--- config.mk ---
export PLATFORM = asap7
export DESIGN_NAME = bp_table_ctrl
export DESIGN_NICKNAME = d
export VERILOG_FILES = /design/src/rtl/bp_pkg.sv /design/src/rtl/bp_upd_fifo.sv /design/src/rtl/bp_table_ctrl.sv
export SDC_FILE = /design/constraint.sdc
export NUM_CORES = 1
export LEC_CHECK = 0
export BUFFER_PORTS_ARGS = -buffer_cell BUFx4_ASAP7_75t_R
export CAP_MARGIN = 20
export CORE_MARGIN = 1
export CORE_UTILIZATION = 58
export CORNER = BC
export DETAILED_ROUTE_END_ITERATION = 7
export PLACE_DENSITY_LB_ADDON = 0.15
export SLEW_MARGIN = 0
export SYNTH_ARGS = -nofsm -noshare
export SYNTH_HDL_FRONTEND = slang
export SYNTH_SLANG_ARGS = --single-unit
--- constraint.sdc ---
# times in ps, capacitances in fF
create_clock -name clk -period 290 [get_ports clk]
set_input_delay 29 -clock clk [delete_from_list [all_inputs] [get_ports clk]]
set_output_delay 29 -clock clk [all_outputs]
set_load 5 [all_outputs]
--- src/rtl/bp_pkg.sv ---
// Shared constants, table entry layout and 2-bit counter helpers for the
// branch predictor table controller.
package bp_pkg;

  localparam int unsigned ENTRIES = 256;
  localparam int unsigned TAGW    = 22;
  localparam int unsigned IDXW    = 8;
  localparam int unsigned IDX_LSB = 2;
  localparam int unsigned IDX_MSB = 9;
  localparam int unsigned TAG_LSB = 10;
  localparam int unsigned TAG_MSB = 31;
  localparam int unsigned ENTRY_W = 1 + TAGW + 32 + 2;

  typedef struct packed {
    logic            valid;
    logic [TAGW-1:0] tag;
    logic [31:0]     target;
    logic [1:0]      ctr;
  } bp_entry_t;

  // Queued update: destination index plus the fully formed entry to write.
  typedef struct packed {
    logic [IDXW-1:0] idx;
    bp_entry_t       entry;
  } bp_upd_t;

  localparam int unsigned UPD_W = IDXW + ENTRY_W;

  typedef enum logic {
    ST_SWEEP = 1'b0,
    ST_RUN   = 1'b1
  } bp_state_t;

  function automatic logic [1:0] sat_inc(input logic [1:0] c);
    return (c == 2'b11) ? c : 2'(c + 2'b01);
  endfunction

  function automatic logic [1:0] sat_dec(input logic [1:0] c);
    return (c == 2'b00) ? c : 2'(c - 2'b01);
  endfunction

endpackage

--- src/rtl/bp_upd_fifo.sv ---
// Small synchronous FIFO with occupancy count, holding resolved branch
// updates until a free table cycle is available.
module bp_upd_fifo #(
  parameter int unsigned DEPTH = 4,
  parameter int unsigned W = 8,
  localparam int unsigned CW = $clog2(DEPTH + 1)
) (
  input  logic          clk,
  input  logic          rst,
  input  logic          clr,
  input  logic          push,
  input  logic [W-1:0]  din,
  input  logic          pop,
  output logic [W-1:0]  dout,
  output logic [CW-1:0] count
);

  localparam int unsigned PW = (DEPTH > 1) ? $clog2(DEPTH) : 1;

  logic [W-1:0]  mem [DEPTH];
  logic [PW-1:0] rd_ptr;
  logic [PW-1:0] wr_ptr;
  logic          do_push;
  logic          do_pop;

  assign do_push = push && (count < CW'(DEPTH));
  assign do_pop  = pop && (count != '0);
  assign dout    = mem[rd_ptr];

  function automatic logic [PW-1:0] ptr_inc(input logic [PW-1:0] p);
    return (p == PW'(DEPTH - 1)) ? '0 : PW'(p + 1'b1);
  endfunction

  always_ff @(posedge clk) begin
    if (do_push) mem[wr_ptr] <= din;
  end

  always_ff @(posedge clk) begin
    if (rst || clr) begin
      rd_ptr <= '0;
      wr_ptr <= '0;
      count  <= '0;
    end else begin
      if (do_push) wr_ptr <= ptr_inc(wr_ptr);
      if (do_pop)  rd_ptr <= ptr_inc(rd_ptr);
      count <= CW'(count + CW'(do_push) - CW'(do_pop));
    end
  end

endmodule

--- src/rtl/bp_table_ctrl.sv ---
// Arbitrates a single-port branch predictor table between fetch lookups and
// queued execute-stage updates, with a full-table invalidation sweep.
module bp_table_ctrl
  import bp_pkg::*;
#(
  parameter int unsigned ENTRIES = bp_pkg::ENTRIES,
  parameter int unsigned QDEPTH  = 4,
  parameter int unsigned TAGW    = bp_pkg::TAGW
) (
  input  logic               clk,
  input  logic               rst,
  input  logic               flush,
  input  logic               lkp_valid,
  input  logic [31:0]        lkp_pc,
  output logic               lkp_ready,
  input  logic               upd_valid,
  input  logic [31:0]        upd_pc,
  input  logic [31:0]        upd_target,
  input  logic               upd_taken,
  input  logic [1:0]         upd_ctr,
  output logic               upd_ready,
  output logic               tbl_en,
  output logic               tbl_we,
  output logic [IDXW-1:0]    tbl_idx,
  output logic [ENTRY_W-1:0] tbl_wdata,
  input  logic [ENTRY_W-1:0] tbl_rdata,
  output logic               pred_valid,
  output logic               pred_taken,
  output logic [31:0]        pred_target,
  output logic [1:0]         pred_ctr,
  output logic               busy
);

  localparam int unsigned CW = $clog2(QDEPTH + 1);
  localparam logic [IDXW-1:0] SWEEP_LAST = IDXW'(ENTRIES - 1);

  bp_state_t       state_q, state_d;
  logic [IDXW-1:0] cnt_q;
  logic            pred_vld_q;
  logic [31:0]     pc_q;

  logic [CW-1:0]    fifo_cnt;
  logic [UPD_W-1:0] head_raw;
  bp_upd_t          head;
  bp_upd_t          upd_din;
  logic             q_room;
  logic             lkp_acc;
  logic             push;
  logic             pop;
  bp_entry_t        rd;
  logic             hit;
  logic             unused_upd;

  assign unused_upd = ^upd_pc[1:0];
  assign q_room     = fifo_cnt < CW'(QDEPTH);
  assign head       = bp_upd_t'(head_raw);
  assign push       = upd_valid && upd_ready;

  assign upd_din = '{
    idx:   upd_pc[IDX_MSB:IDX_LSB],
    entry: '{valid:  1'b1,
             tag:    upd_pc[TAG_MSB:TAG_LSB],
             target: upd_target,
             ctr:    upd_taken ? sat_inc(upd_ctr) : sat_dec(upd_ctr)}
  };

  bp_upd_fifo #(.DEPTH(QDEPTH), .W(UPD_W)) u_fifo (
    .clk   (clk),
    .rst   (rst),
    .clr   (flush),
    .push  (push),
    .din   (upd_din),
    .pop   (pop),
    .dout  (head_raw),
    .count (fifo_cnt)
  );

  // State, sweep counter and registered lookup request.
  always_ff @(posedge clk) begin
    if (rst) begin
      state_q    <= ST_SWEEP;
      cnt_q      <= '0;
      pred_vld_q <= 1'b0;
      pc_q       <= '0;
    end else begin
      state_q    <= state_d;
      cnt_q      <= (flush || state_q != ST_SWEEP) ? '0 : IDXW'(cnt_q + 1'b1);
      pred_vld_q <= lkp_acc;
      if (lkp_acc) pc_q <= lkp_pc;
    end
  end

  always_comb begin
    state_d = state_q;
    case (state_q)
      ST_SWEEP: if (!flush && cnt_q == SWEEP_LAST) state_d = ST_RUN;
      ST_RUN:   if (flush) state_d = ST_SWEEP;
      default:  state_d = ST_SWEEP;
    endcase
  end

  // Table port arbitration: lookups win, queued updates fill idle cycles.
  always_comb begin
    busy      = 1'b1;
    lkp_ready = 1'b0;
    upd_ready = 1'b0;
    lkp_acc   = 1'b0;
    pop       = 1'b0;
    tbl_en    = 1'b0;
    tbl_we    = 1'b0;
    tbl_idx   = '0;
    tbl_wdata = '0;
    case (state_q)
      ST_SWEEP: begin
        tbl_en  = 1'b1;
        tbl_we  = 1'b1;
        tbl_idx = cnt_q;
      end
      ST_RUN: begin
        busy      = 1'b0;
        upd_ready = q_room;
        lkp_ready = q_room && !flush;
        lkp_acc   = lkp_valid && lkp_ready;
        if (lkp_acc) begin
          tbl_en  = 1'b1;
          tbl_idx = lkp_pc[IDX_MSB:IDX_LSB];
        end else if (fifo_cnt != '0 && !flush) begin
          tbl_en    = 1'b1;
          tbl_we    = 1'b1;
          tbl_idx   = head.idx;
          tbl_wdata = head.entry;
          pop       = 1'b1;
        end
      end
      default: ;
    endcase
  end

  // Prediction from the read data returned the cycle after acceptance.
  assign rd = bp_entry_t'(tbl_rdata);

  always_comb begin
    hit         = pred_vld_q && rd.valid && (rd.tag == pc_q[31:32-TAGW]);
    pred_valid  = pred_vld_q;
    pred_taken  = hit && rd.ctr[1];
    pred_target = '0;
    pred_ctr    = '0;
    if (pred_vld_q) begin
      pred_target = pred_taken ? rd.target : 32'(pc_q + 32'd4);
      pred_ctr    = hit ? rd.ctr : 2'b01;
    end
  end

endmodule

==> results.json, run 1 <==
{
  "wl_um": 5294,
  "clk_latency_ps": 73,
  "start_util_pct": 58.84,
  "cts_tree": "built",
  "path_buf_inv": 3,
  "slowest_delay_ps": 41,
  "irDropWorstVdd_uv": 4022,
  "port_buffers": 264,
  "clock.fmax_mhz": 2970,
  "stdcell_area_um2": 293.9,
  "place_hpwl_um": 3056,
  "synth_seq_area_share_pct": 41.05,
  "drt_iter0_drc": 399,
  "final_common_cell": "BUFx2",
  "grt_pass1_vias": 16080,
  "synth_area_leaders": "DFFHQNx1, AO21x1, NOR2x1, OA211x2, NAND2x1",
  "max_slew.worst_pin.slew_ps": 146.3,
  "p_per_area_nw_per_um2": 11090,
  "cts_buffers": 37,
  "synth_top_area_share_pct": 41.05,
  "clock_sinks": 307,
  "cp_max_fo": 7,
  "rrSetupSlack_ps": 34,
  "vias": 17790,
  "rows": 71,
  "final_cell_mix": "BUFx2, DFFHQNx1, NOR2x1, AO21x1, BUFx4",
  "synth_fp_nets": 1910,
  "stdcell_count": 2523,
  "n_antenna_cell": 0,
  "maxCapViolCount": 0,
  "power_leakage_nw": 232.7,
  "period_minus_slack_ps": 336.7,
  "arrival_ps": 308,
  "postSynthAreaPerCell_um2": 0.1247,
  "crit_path_top_delay_cell": "AND4x2",
  "total_power_w": 0.003259,
  "status": "complete, but fails checks",
  "vias_per_cell": 7.049,
  "grt_remaining_overflow": 0,
  "synth_cell_types": 36,
  "syn_area_um2": 218.1,
  "yosysWarnings": 1,
  "core_um2": 370.6,
  "routedWlPerCell_um": 2.098,
  "cpLargestDelayFamily": "simple AND/OR/NAND/NOR gates",
  "syn2layout_area_growth_pct": 34.80,
  "setup_slack_ps": -46.67,
  "die_w_um": 21.39,
  "synthFlopType": "DFFHQNx1",
  "fillers": 1639,
  "violations": "negative setup slack",
  "skew_ps": 4.937,
  "dpl.cell_count": 2085,
  "cp_data_required_time_ps": 261,
  "hold_viol_final": 0,
  "htreeDepth": 2,
  "rsz0062_at_grt": "true",
  "yosys.area.top_type": "DFFHQNx1",
  "whs_ps": 4.139,
  "slew-limit-headroom_pct": 54.30,
  "drv_slew": 0,
  "wl_m3_um": 2525,
  "ys_seq_elements": 307,
  "grt_pass1_wl_um": 7875,
  "dpl_cell_area_um2": 246.8,
  "synth_async_sr_flop_share_pct": 0,
  "drive_above_1_share_pct": 47.59,
  "place_congestion": 0.5798,
  "cts-root-buf": "BUFx4",
  "ant_nets": 0,
  "timing.setup.tns_ps": -1249,
  "wl_m2_um": 1949,
  "syn_inst": 1748,
  "crit_path_end_kind": "output port",
  "cts.path.max_buffers": 3,
  "dr.pass1.iters": 4,
  "fin_crit_sh_pct": 116.1,
  "clk_pin_slew_ps": 13,
  "critPathKind": "register to output port",
  "path_cells": "BUFx3 > OA22x2 > AND4x1 > AND4x2 > AND4x2 > BUFx6f > AO21x1 > OA211x2 > BUFx6f",
  "dieArea_um2": 457.5,
  "grt_usage_pct": 12.94,
  "grt_max_degree": 69,
  "setup_viol": 34,
  "worstSetupStartpointType": "register",
  "io_pins": 267,
  "drc_errors": 0,
  "fin_nets": 2516,
  "die_y_um": 21.39,
  "hold_path.class": "primary input to register",
  "wl_m4_um": 630
}
## layout make-up
class	count	area (um2)	share of cell area [%]
clock buffer	62	8.588	2.922
clock inverter	4	0.5978	0.2034
timing repair buffer	699	70.19	23.88
tap	142	4.141	1.409
inverter	157	6.926	2.356
multi-input combinational	1152	113.9	38.75
sequential	307	89.59	30.48
## power breakdown
group | internal, W | switching, W | total, W
Sequential | 0.00163 | 0.0000230 | 0.00166
Clock | 0.000722 | 0.000598 | 0.00132
Combinational | 0.000192 | 0.0000910 | 0.000283
Total | 0.00255 | 0.000712 | 0.00326
## flip-flops by register name (all words and copies together), names as in the netlist, named ones only
name	cells
u_fifo.count	3
state_q	1
pred_valid	1
u_fifo.mem	256
cnt_q	8
pc_q	32
u_fifo.rd_ptr	2
u_fifo.wr_ptr	2
## logic make-up (layout without fill, tap and decap cells)
| family | count (synthesis) | in the layout | share of synthesized area (%) |
|---|---|---|---|
| AO/OA/AOI/OAI | 551 | 551 | 25.56 |
| XOR/XNOR | 35 | 35 | 2.588 |
| adder cells (fa/ha/maj) | 4 | 4 | 0.2741 |
| buffers and inverters | 291 | 922 | 7.803 |
| flip-flops | 307 | 307 | 41.05 |
| AND/OR/NAND/NOR | 560 | 562 | 22.72 |
## worst paths after layout
check / startpoint / endpoint / depth (start not counted)
max: pc_q[20]$_SDFFE_PP0P_ / pred_target[25] / 9
min: upd_pc[5] / u_fifo.mem[0][59]$_DFFE_PP_ / 4
max reg2reg: state_q$_SDFF_PP0_ / u_fifo.mem[2][24]$_DFFE_PP_ / 7
min reg2reg: cnt_q[0]$_SDFF_PP0_ / cnt_q[0]$_SDFF_PP0_ / 1
## cells in the mapped netlist, types with 7 or more instances
master,n
OR4x1,7
AO222x2,8
NAND2x1,176
XNOR2x2,14
AND4x1,9
AO21x1,277
INVx1,156
BUFx2,123
NOR2x1,277
AND2x2,34
OR2x2,13
OR3x1,21
AND3x1,16
AOI21x1,10
OAI21x1,8
OA21x2,81
XOR2x2,19
BUFx3,7
OA211x2,160
DFFHQNx1,307
## metal layers
metal | part of all wire [%] | up-vias | track usage, %
M2 | 37 | 9359 | 30.16
M1 | - | 7014 | -
M5 | 3.6 | 0 | 3.116
M7 | 0 | - | 0
M4 | 12 | 219 | 3.639
M3 | 48 | 1193 | 26.13
M6 | 0 | 0 | 0
## through the flow
stage	util (%)	worst slack, ps
2_1_floorplan	-	32.56
3_3_place_gp	66.59	13.55
3_5_place_dp	66.59	12.37
4_1_cts	77.15	-48.06
5_1_grt	79.31	-56.17
6_report	79.31	-46.67
## worst min-delay path, stage by stage
cell	delay (ps)
BUFx2	10
BUFx4	17
BUFx2	16
AO21x1	16
## what timing repair did
item | in CTS | in global routing
hold buffers | 277 | 25
setup endpoints to repair | 99 | 99
setup buffers | 28 | 17
hold endpoints to repair | 298 | 74
pin swaps | 30 | 56
cloned | 16 | 12
gates resized for setup | 159 | 114
(Power assumes the default switching activity.)
==> run 2, diff against run 1 <==
--- a/config.mk
+++ b/config.mk
@@ -5,7 +5,7 @@
 export SDC_FILE = /design/constraint.sdc
 export NUM_CORES = 1
 export LEC_CHECK = 0
-export BUFFER_PORTS_ARGS = -buffer_cell BUFx4_ASAP7_75t_R
+export BUFFER_PORTS_ARGS = -buffer_cell BUFx3_ASAP7_75t_R
 export CAP_MARGIN = 20
 export CORE_MARGIN = 1
 export CORE_UTILIZATION = 58
==> run 2 against run 1 <==
The flow still finishes with violations (negative setup slack). Combinational power decreased by 3%. Worst setup slack got worse by 1.1 ps. Utilization decreased by 1.2 points. Critical endpoint unchanged. Sequential cell count unchanged. Clock skew decreased by 0.73 ps. Die area unchanged. Critical path depth decreased by 1. First-iteration DRC count decreased by 21%. Global-route usage decreased by 0.11 points. Power decreased by 0.97%.
==> results.json, run 2 (synthesis gave the netlist of run 1 again) <==
{
  "status": "complete, but fails checks",
  "violations": "negative setup slack",
  "reg2reg_from": "state_q$_SDFF_PP0_",
  "drc_errors": 0,
  "switching_power_w": 0.0007000,
  "htreeDepth": 2,
  "rrSetupSlack_ps": 36,
  "p_seq_share_pct": 51.3,
  "clk_latency_ps": 72,
  "hold_depth": 4,
  "worstSetupStartpointType": "register",
  "irDropWorstVdd_uv": 4078,
  "pwr-share-comb_pct": 8.5,
  "grt_usage_pct": 12.84,
  "routedWlPerCell_um": 2.020,
  "dr.pass1.iters": 4,
  "slew-limit-headroom_pct": 53.20,
  "vias": 17710,
  "fillers": 1677,
  "vias_per_cell": 6.944,
  "total_power_w": 0.003228,
  "top_regs": "u_fifo.mem (256), pc_q (32), cnt_q (8)",
  "timing.setup.tns_ps": -1390,
  "path_buf_inv": 2,
  "switching_share_pct": 21.69,
  "drt_iter0_drc": 316,
  "clock.fmax_mhz": 2961,
  "cts-root-buf": "BUFx4",
  "largest-register": "u_fifo.mem",
  "cts.path.max_buffers": 3,
  "power.internal_w": 0.002527,
  "highest_layer": "M5",
  "largest_reg_flops": 256,
  "cp_num_cells": 8,
  "hold_viol_final": 0,
  "wl_um": 5154,
  "worstHoldEndpoint": "cnt_q[1]$_SDFF_PP0_",
  "critPathKind": "register to output port",
  "rows": 71,
  "p_clk_share_pct": 40.2,
  "grt_remaining_overflow": 0,
  "fin_crit_sh_pct": 116.5,
  "ant_nets": 0,
  "max_slew.worst_pin.slew_ps": 149.8,
  "cp_data_required_time_ps": 261,
  "core_um2": 370.6,
  "grt_max_degree": 65,
  "hold_path.class": "primary input to register",
  "arrival_ps": 309,
  "dieArea_um2": 457.5,
  "final_cell_mix": "BUFx2, DFFHQNx1, AO21x1",
  "setup_viol": 35,
  "worstRegToRegCells": 7,
  "place_hpwl_um": 3085,
  "p_per_area_nw_per_um2": 11150,
  "n_antenna_cell": 0,
  "clock_sinks": 307,
  "wl_m3_um": 2541,
  "setup_slack_ps": -47.76,
  "crit_path_end_kind": "output port",
  "wl_m2_um": 1845,
  "skew_ps": 4.206,
  "grt_pass1_vias": 16600,
  "cpLargestDelayFamily": "simple AND/OR/NAND/NOR gates",
  "power_leakage_nw": 224.5,
  "cp_max_fo": 5,
  "die_y_um": 21.39,
  "syn2layout_area_growth_pct": 32.74,
  "io_pins": 267,
  "period_minus_slack_ps": 337.8,
  "drv_slew": 0,
  "drive_above_1_share_pct": 47.82,
  "crit_path_top_delay_cell": "DFFHQNx1",
  "clk_pin_slew_ps": 12,
  "fin_nets": 2545,
  "grt_pass1_wl_um": 7813,
  "hp-start": "rst",
  "port_buffers": 264,
  "rsz0062_at_grt": "true",
  "path_cells": "OA22x2 > AND4x1 > AND4x2 > AND4x2 > BUFx6f > AO21x1 > OA211x2 > BUFx6f",
  "die_w_um": 21.39,
  "place_congestion": 0.5819,
  "cts_buffers": 38,
  "cts_tree": "built",
  "maxCapViolCount": 0,
  "final_common_cell": "BUFx2",
  "start_util_pct": 58.84,
  "slowest_delay_ps": 49,
  "reg2reg_to": "u_fifo.mem[0][15]$_DFFE_PP_",
  "wl_m4_um": 547
}
run 2: power groups by stage:
stage	clock (W)	sequential, W	combinational (W)
2_1_floorplan	0	0.00171	0.0000931
3_3_place_gp	0	0.00171	0.000183
3_5_place_dp	0	0.00171	0.000184
4_1_cts	0.00130	0.00166	0.000269
5_1_grt	0.00135	0.00166	0.000285
6_report	0.00130	0.00166	0.000274
run 2: tightest hold or removal path, cell delays in order:
cell,delay [ps]
BUFx2,10
BUFx3,12
NOR2x1,18
AND3x1,18
run 2: worst max path at each step:
stage	startpoint	to	slack, ps
2_1_floorplan	pc_q[3]$_SDFFE_PP0P_	pred_target[26]	33
5_1_grt	pc_q[17]$_SDFFE_PP0P_	pred_target[29]	-57
4_1_cts	pc_q[17]$_SDFFE_PP0P_	pred_target[0]	-48
3_5_place_dp	pc_q[17]$_SDFFE_PP0P_	pred_target[20]	17
3_3_place_gp	pc_q[17]$_SDFFE_PP0P_	pred_target[20]	21
6_report	pc_q[14]$_SDFFE_PP0P_	pred_target[25]	-48
run 2: cell type report:
type | instances | area [um2] | area share (%)
clock buffers | 62 | 8.529 | 2.947
clock inverters | 4 | 0.5686 | 0.1964
inverters | 157 | 6.896 | 2.383
multi-input cells | 1152 | 113.6 | 39.25
flip-flops and latches | 307 | 89.58 | 30.95
well taps | 142 | 4.141 | 1.431
repair buffers | 727 | 66.13 | 22.85
run 2: what timing repair did:
item,4_1_cts,5_1_grt
setup buffers,15,12
gates resized for setup,75,118
hold buffers,351,3
setup endpoints to repair,98,99
endpoints found under the hold margin,301,3
pin swaps,39,26
cloned,7,13
run 2: metal layers:
| layer | up-vias | track usage, % |
|---|---|---|
| M7 | - | 0 |
| M6 | 0 | 0 |
| M5 | 0 | 3.718 |
| M1 | 7075 | - |
| M3 | 1064 | 26.91 |
| M4 | 229 | 3.239 |
| M2 | 9346 | 28.47 |
run 2: through the flow:
stage / hold WS (ps) / util, % / setup slack [ps] / instances / area [um2]
2_1_floorplan: 28.46 / - / 32.56 / 1748 / 218.1
3_3_place_gp: 44.51 / 65.56 / 20.79 / 2086 / 242.9
3_5_place_dp: 45.31 / 65.56 / 17.10 / 2086 / 242.9
4_1_cts: 0.05988 / 76.14 / -48.39 / 2525 / 282.2
5_1_grt: 1.767 / 78.11 / -57.36 / 2551 / 289.5
6_report: 5.490 / 78.11 / -47.76 / 2551 / 289.5
==> run 3, diff against run 2 <==
--- a/config.mk
+++ b/config.mk
@@ -8,10 +8,12 @@
 export BUFFER_PORTS_ARGS = -buffer_cell BUFx3_ASAP7_75t_R
 export CAP_MARGIN = 20
 export CORE_MARGIN = 1
-export CORE_UTILIZATION = 58
+export CORE_UTILIZATION = 38
 export CORNER = BC
 export DETAILED_ROUTE_END_ITERATION = 7
+export HOLD_SLACK_MARGIN = 12.0
 export PLACE_DENSITY_LB_ADDON = 0.15
+export SKIP_CTS_REPAIR_TIMING = 1
 export SLEW_MARGIN = 0
 export SYNTH_ARGS = -nofsm -noshare
 export SYNTH_HDL_FRONTEND = slang
==> run 3 against run 2 <==
The flow still finishes with violations (negative setup slack). Via count fell by 2.4%. Register-to-register slack worse by 16 ps. Design area decreased by 0.67%. Clock skew up 2.9 ps. Maximum frequency rose by 1.2%. Worst setup slack better by 4.1 ps. Non-clock buffer count is 41 higher.
==> results.json, run 3 (synthesis gave the netlist of run 1 again) <==
{
  "status": "complete, but fails checks",
  "violations": "negative setup slack",
  "slew-limit-headroom_pct": 54.35,
  "clock.fmax_mhz": 2997,
  "dr.pass1.iters": 4,
  "skew_ps": 7.145,
  "cts_tree": "built",
  "dieArea_um2": 673.6,
  "critPathKind": "register to output port",
  "power_leakage_nw": 216.0,
  "cp_data_required_time_ps": 261,
  "htreeDepth": 1,
  "crit_path_top_delay_cell": "DFFHQNx1",
  "grt_pass1_vias": 13800,
  "largest_reg_flops": 256,
  "arrival_ps": 305,
  "drive_above_1_share_pct": 47.99,
  "m2_usage_pct": 21.18,
  "drt_iter0_drc": 322,
  "top_regs": "u_fifo.mem (256), pc_q (32), cnt_q (8)",
  "setup_slack_ps": -43.65,
  "final_cell_mix": "BUFx2, BUFx3, DFFHQNx1",
  "drv_slew": 0,
  "largest-register": "u_fifo.mem",
  "port_buffers": 264,
  "dpl.cell_count": 2122,
  "reg2reg_from": "state_q$_SDFF_PP0_",
  "fin_crit_sh_pct": 115.1,
  "clk_latency_ps": 67,
  "path_cells": "XOR2x2 > AND4x1 > AND4x1 > AND4x2 > BUFx3 > BUFx6f > AO21x1 > OA211x2 > BUFx6f",
  "n_antenna_cell": 0,
  "clk_pin_slew_ps": 13,
  "start_util_pct": 38.36,
  "worstSetupStartpointType": "register",
  "period_minus_slack_ps": 333.7,
  "io_pins": 267,
  "dp_slack_ps": 15.40,
  "crit_path_start": "pc_q[17]$_SDFFE_PP0P_",
  "die_y_um": 25.95,
  "fillers": 2938,
  "place_congestion": 0.5507,
  "cts-root-buf": "BUFx8",
  "grt_max_degree": 65,
  "die_w_um": 25.95,
  "grt_remaining_overflow": 0,
  "ant_nets": 0,
  "final_common_cell": "BUFx2",
  "maxCapViolCount": 0,
  "setup_viol": 34,
  "use_m3_pct": 15.29,
  "grt_pass1_wl_um": 7366,
  "hp-start": "upd_pc[24]",
  "stdcell_count": 2589,
  "drc_errors": 0,
  "globalRoutem4Util_pct": 2.448,
  "vias": 17290,
  "busiest_layer": "M2",
  "max_slew.worst_pin.slew_ps": 146.1,
  "whs_ps": 13.89,
  "clock_sinks": 307,
  "cts.path.max_buffers": 3,
  "irDropWorstVdd_uv": 4872,
  "hold_viol_final": 0,
  "cts_buffers": 19,
  "core_um2": 568.4,
  "vias_per_cell": 6.680,
  "rows": 88,
  "routedWlPerCell_um": 2.013,
  "grt_usage_pct": 8.429,
  "hold_path.class": "primary input to register",
  "syn2layout_area_growth_pct": 31.85,
  "cp_max_fo": 8,
  "place_hpwl_um": 3369,
  "wl_um": 5211,
  "p_per_area_nw_per_um2": 11060,
  "slowest_delay_ps": 45,
  "fin_nets": 2565,
  "rsz0062_at_grt": "true",
  "crit_path_end_kind": "output port"
}
## run 3: cell count changes in the layout (fill, tap and decap cells not counted), sizes merged
cell	change
CKINVDC	-1
INV	-1
AND4	-2
BUF	+8
## run 3: through the flow
stage                     utilization, %  total power (W)  TNS [ps]  area, um2
after floorplan                        -         0.001800         0      218.1
after global placement             42.94         0.001892         0      244.1
after detailed placement           42.94         0.001894         0      244.1
after CTS                          44.20         0.003104     -2210      251.2
after global routing               50.58         0.003253     -1574      287.5
final                              50.58         0.003180     -1262      287.5
## run 3: layer usage
metal / wire length [um] / vias up
M4: 416 / 177
M5: 166 / 0
M2: 2243 / 9289
M7: 0 / -
M3: 2385 / 735
M6: 0 / 0
M1: - / 7093
## run 3: cell type report
class                      instances  area [um2]  share of cell area [%]
inverter                         157       6.896                   2.399
clock inverter                     2      0.1750                 0.06085
sequential                       307       89.65                   31.18
tap                              176       5.132                   1.785
multi-input combinational       1150       113.4                   39.44
clock buffer                      29       6.998                   2.434
timing repair buffer             768       65.27                   22.70
## run 3: final timing paths
| check | to | cells past startpoint | slack, ps |
|---|---|---|---|
| setup / recovery | pred_target[25] | 9 | -44 |
| hold reg to reg | u_fifo.mem[0][35]$_DFFE_PP_ | 2 | 46 |
| setup reg to reg | u_fifo.mem[3][2]$_DFFE_PP_ | 7 | 20 |
| hold / removal | u_fifo.mem[0][48]$_DFFE_PP_ | 5 | 14 |
## run 3: critical path, delay by kind of cell, from the launching register on
family / cells / cell delay (ps)
AO/OA/AOI/OAI: 2 / 34
XOR/XNOR: 1 / 29
buffers and inverters: 3 / 46
flip-flops: 1 / 45
AND/OR/NAND/NOR: 3 / 82
## run 3: where the power goes
group / internal (W) / switching (W) / leakage (nW) / total, W
Combinational: 0.000191 / 0.0000948 / 168 / 0.000286
Clock: 0.000666 / 0.000574 / 6.93 / 0.00124
Sequential: 0.00163 / 0.0000220 / 41.3 / 0.00165
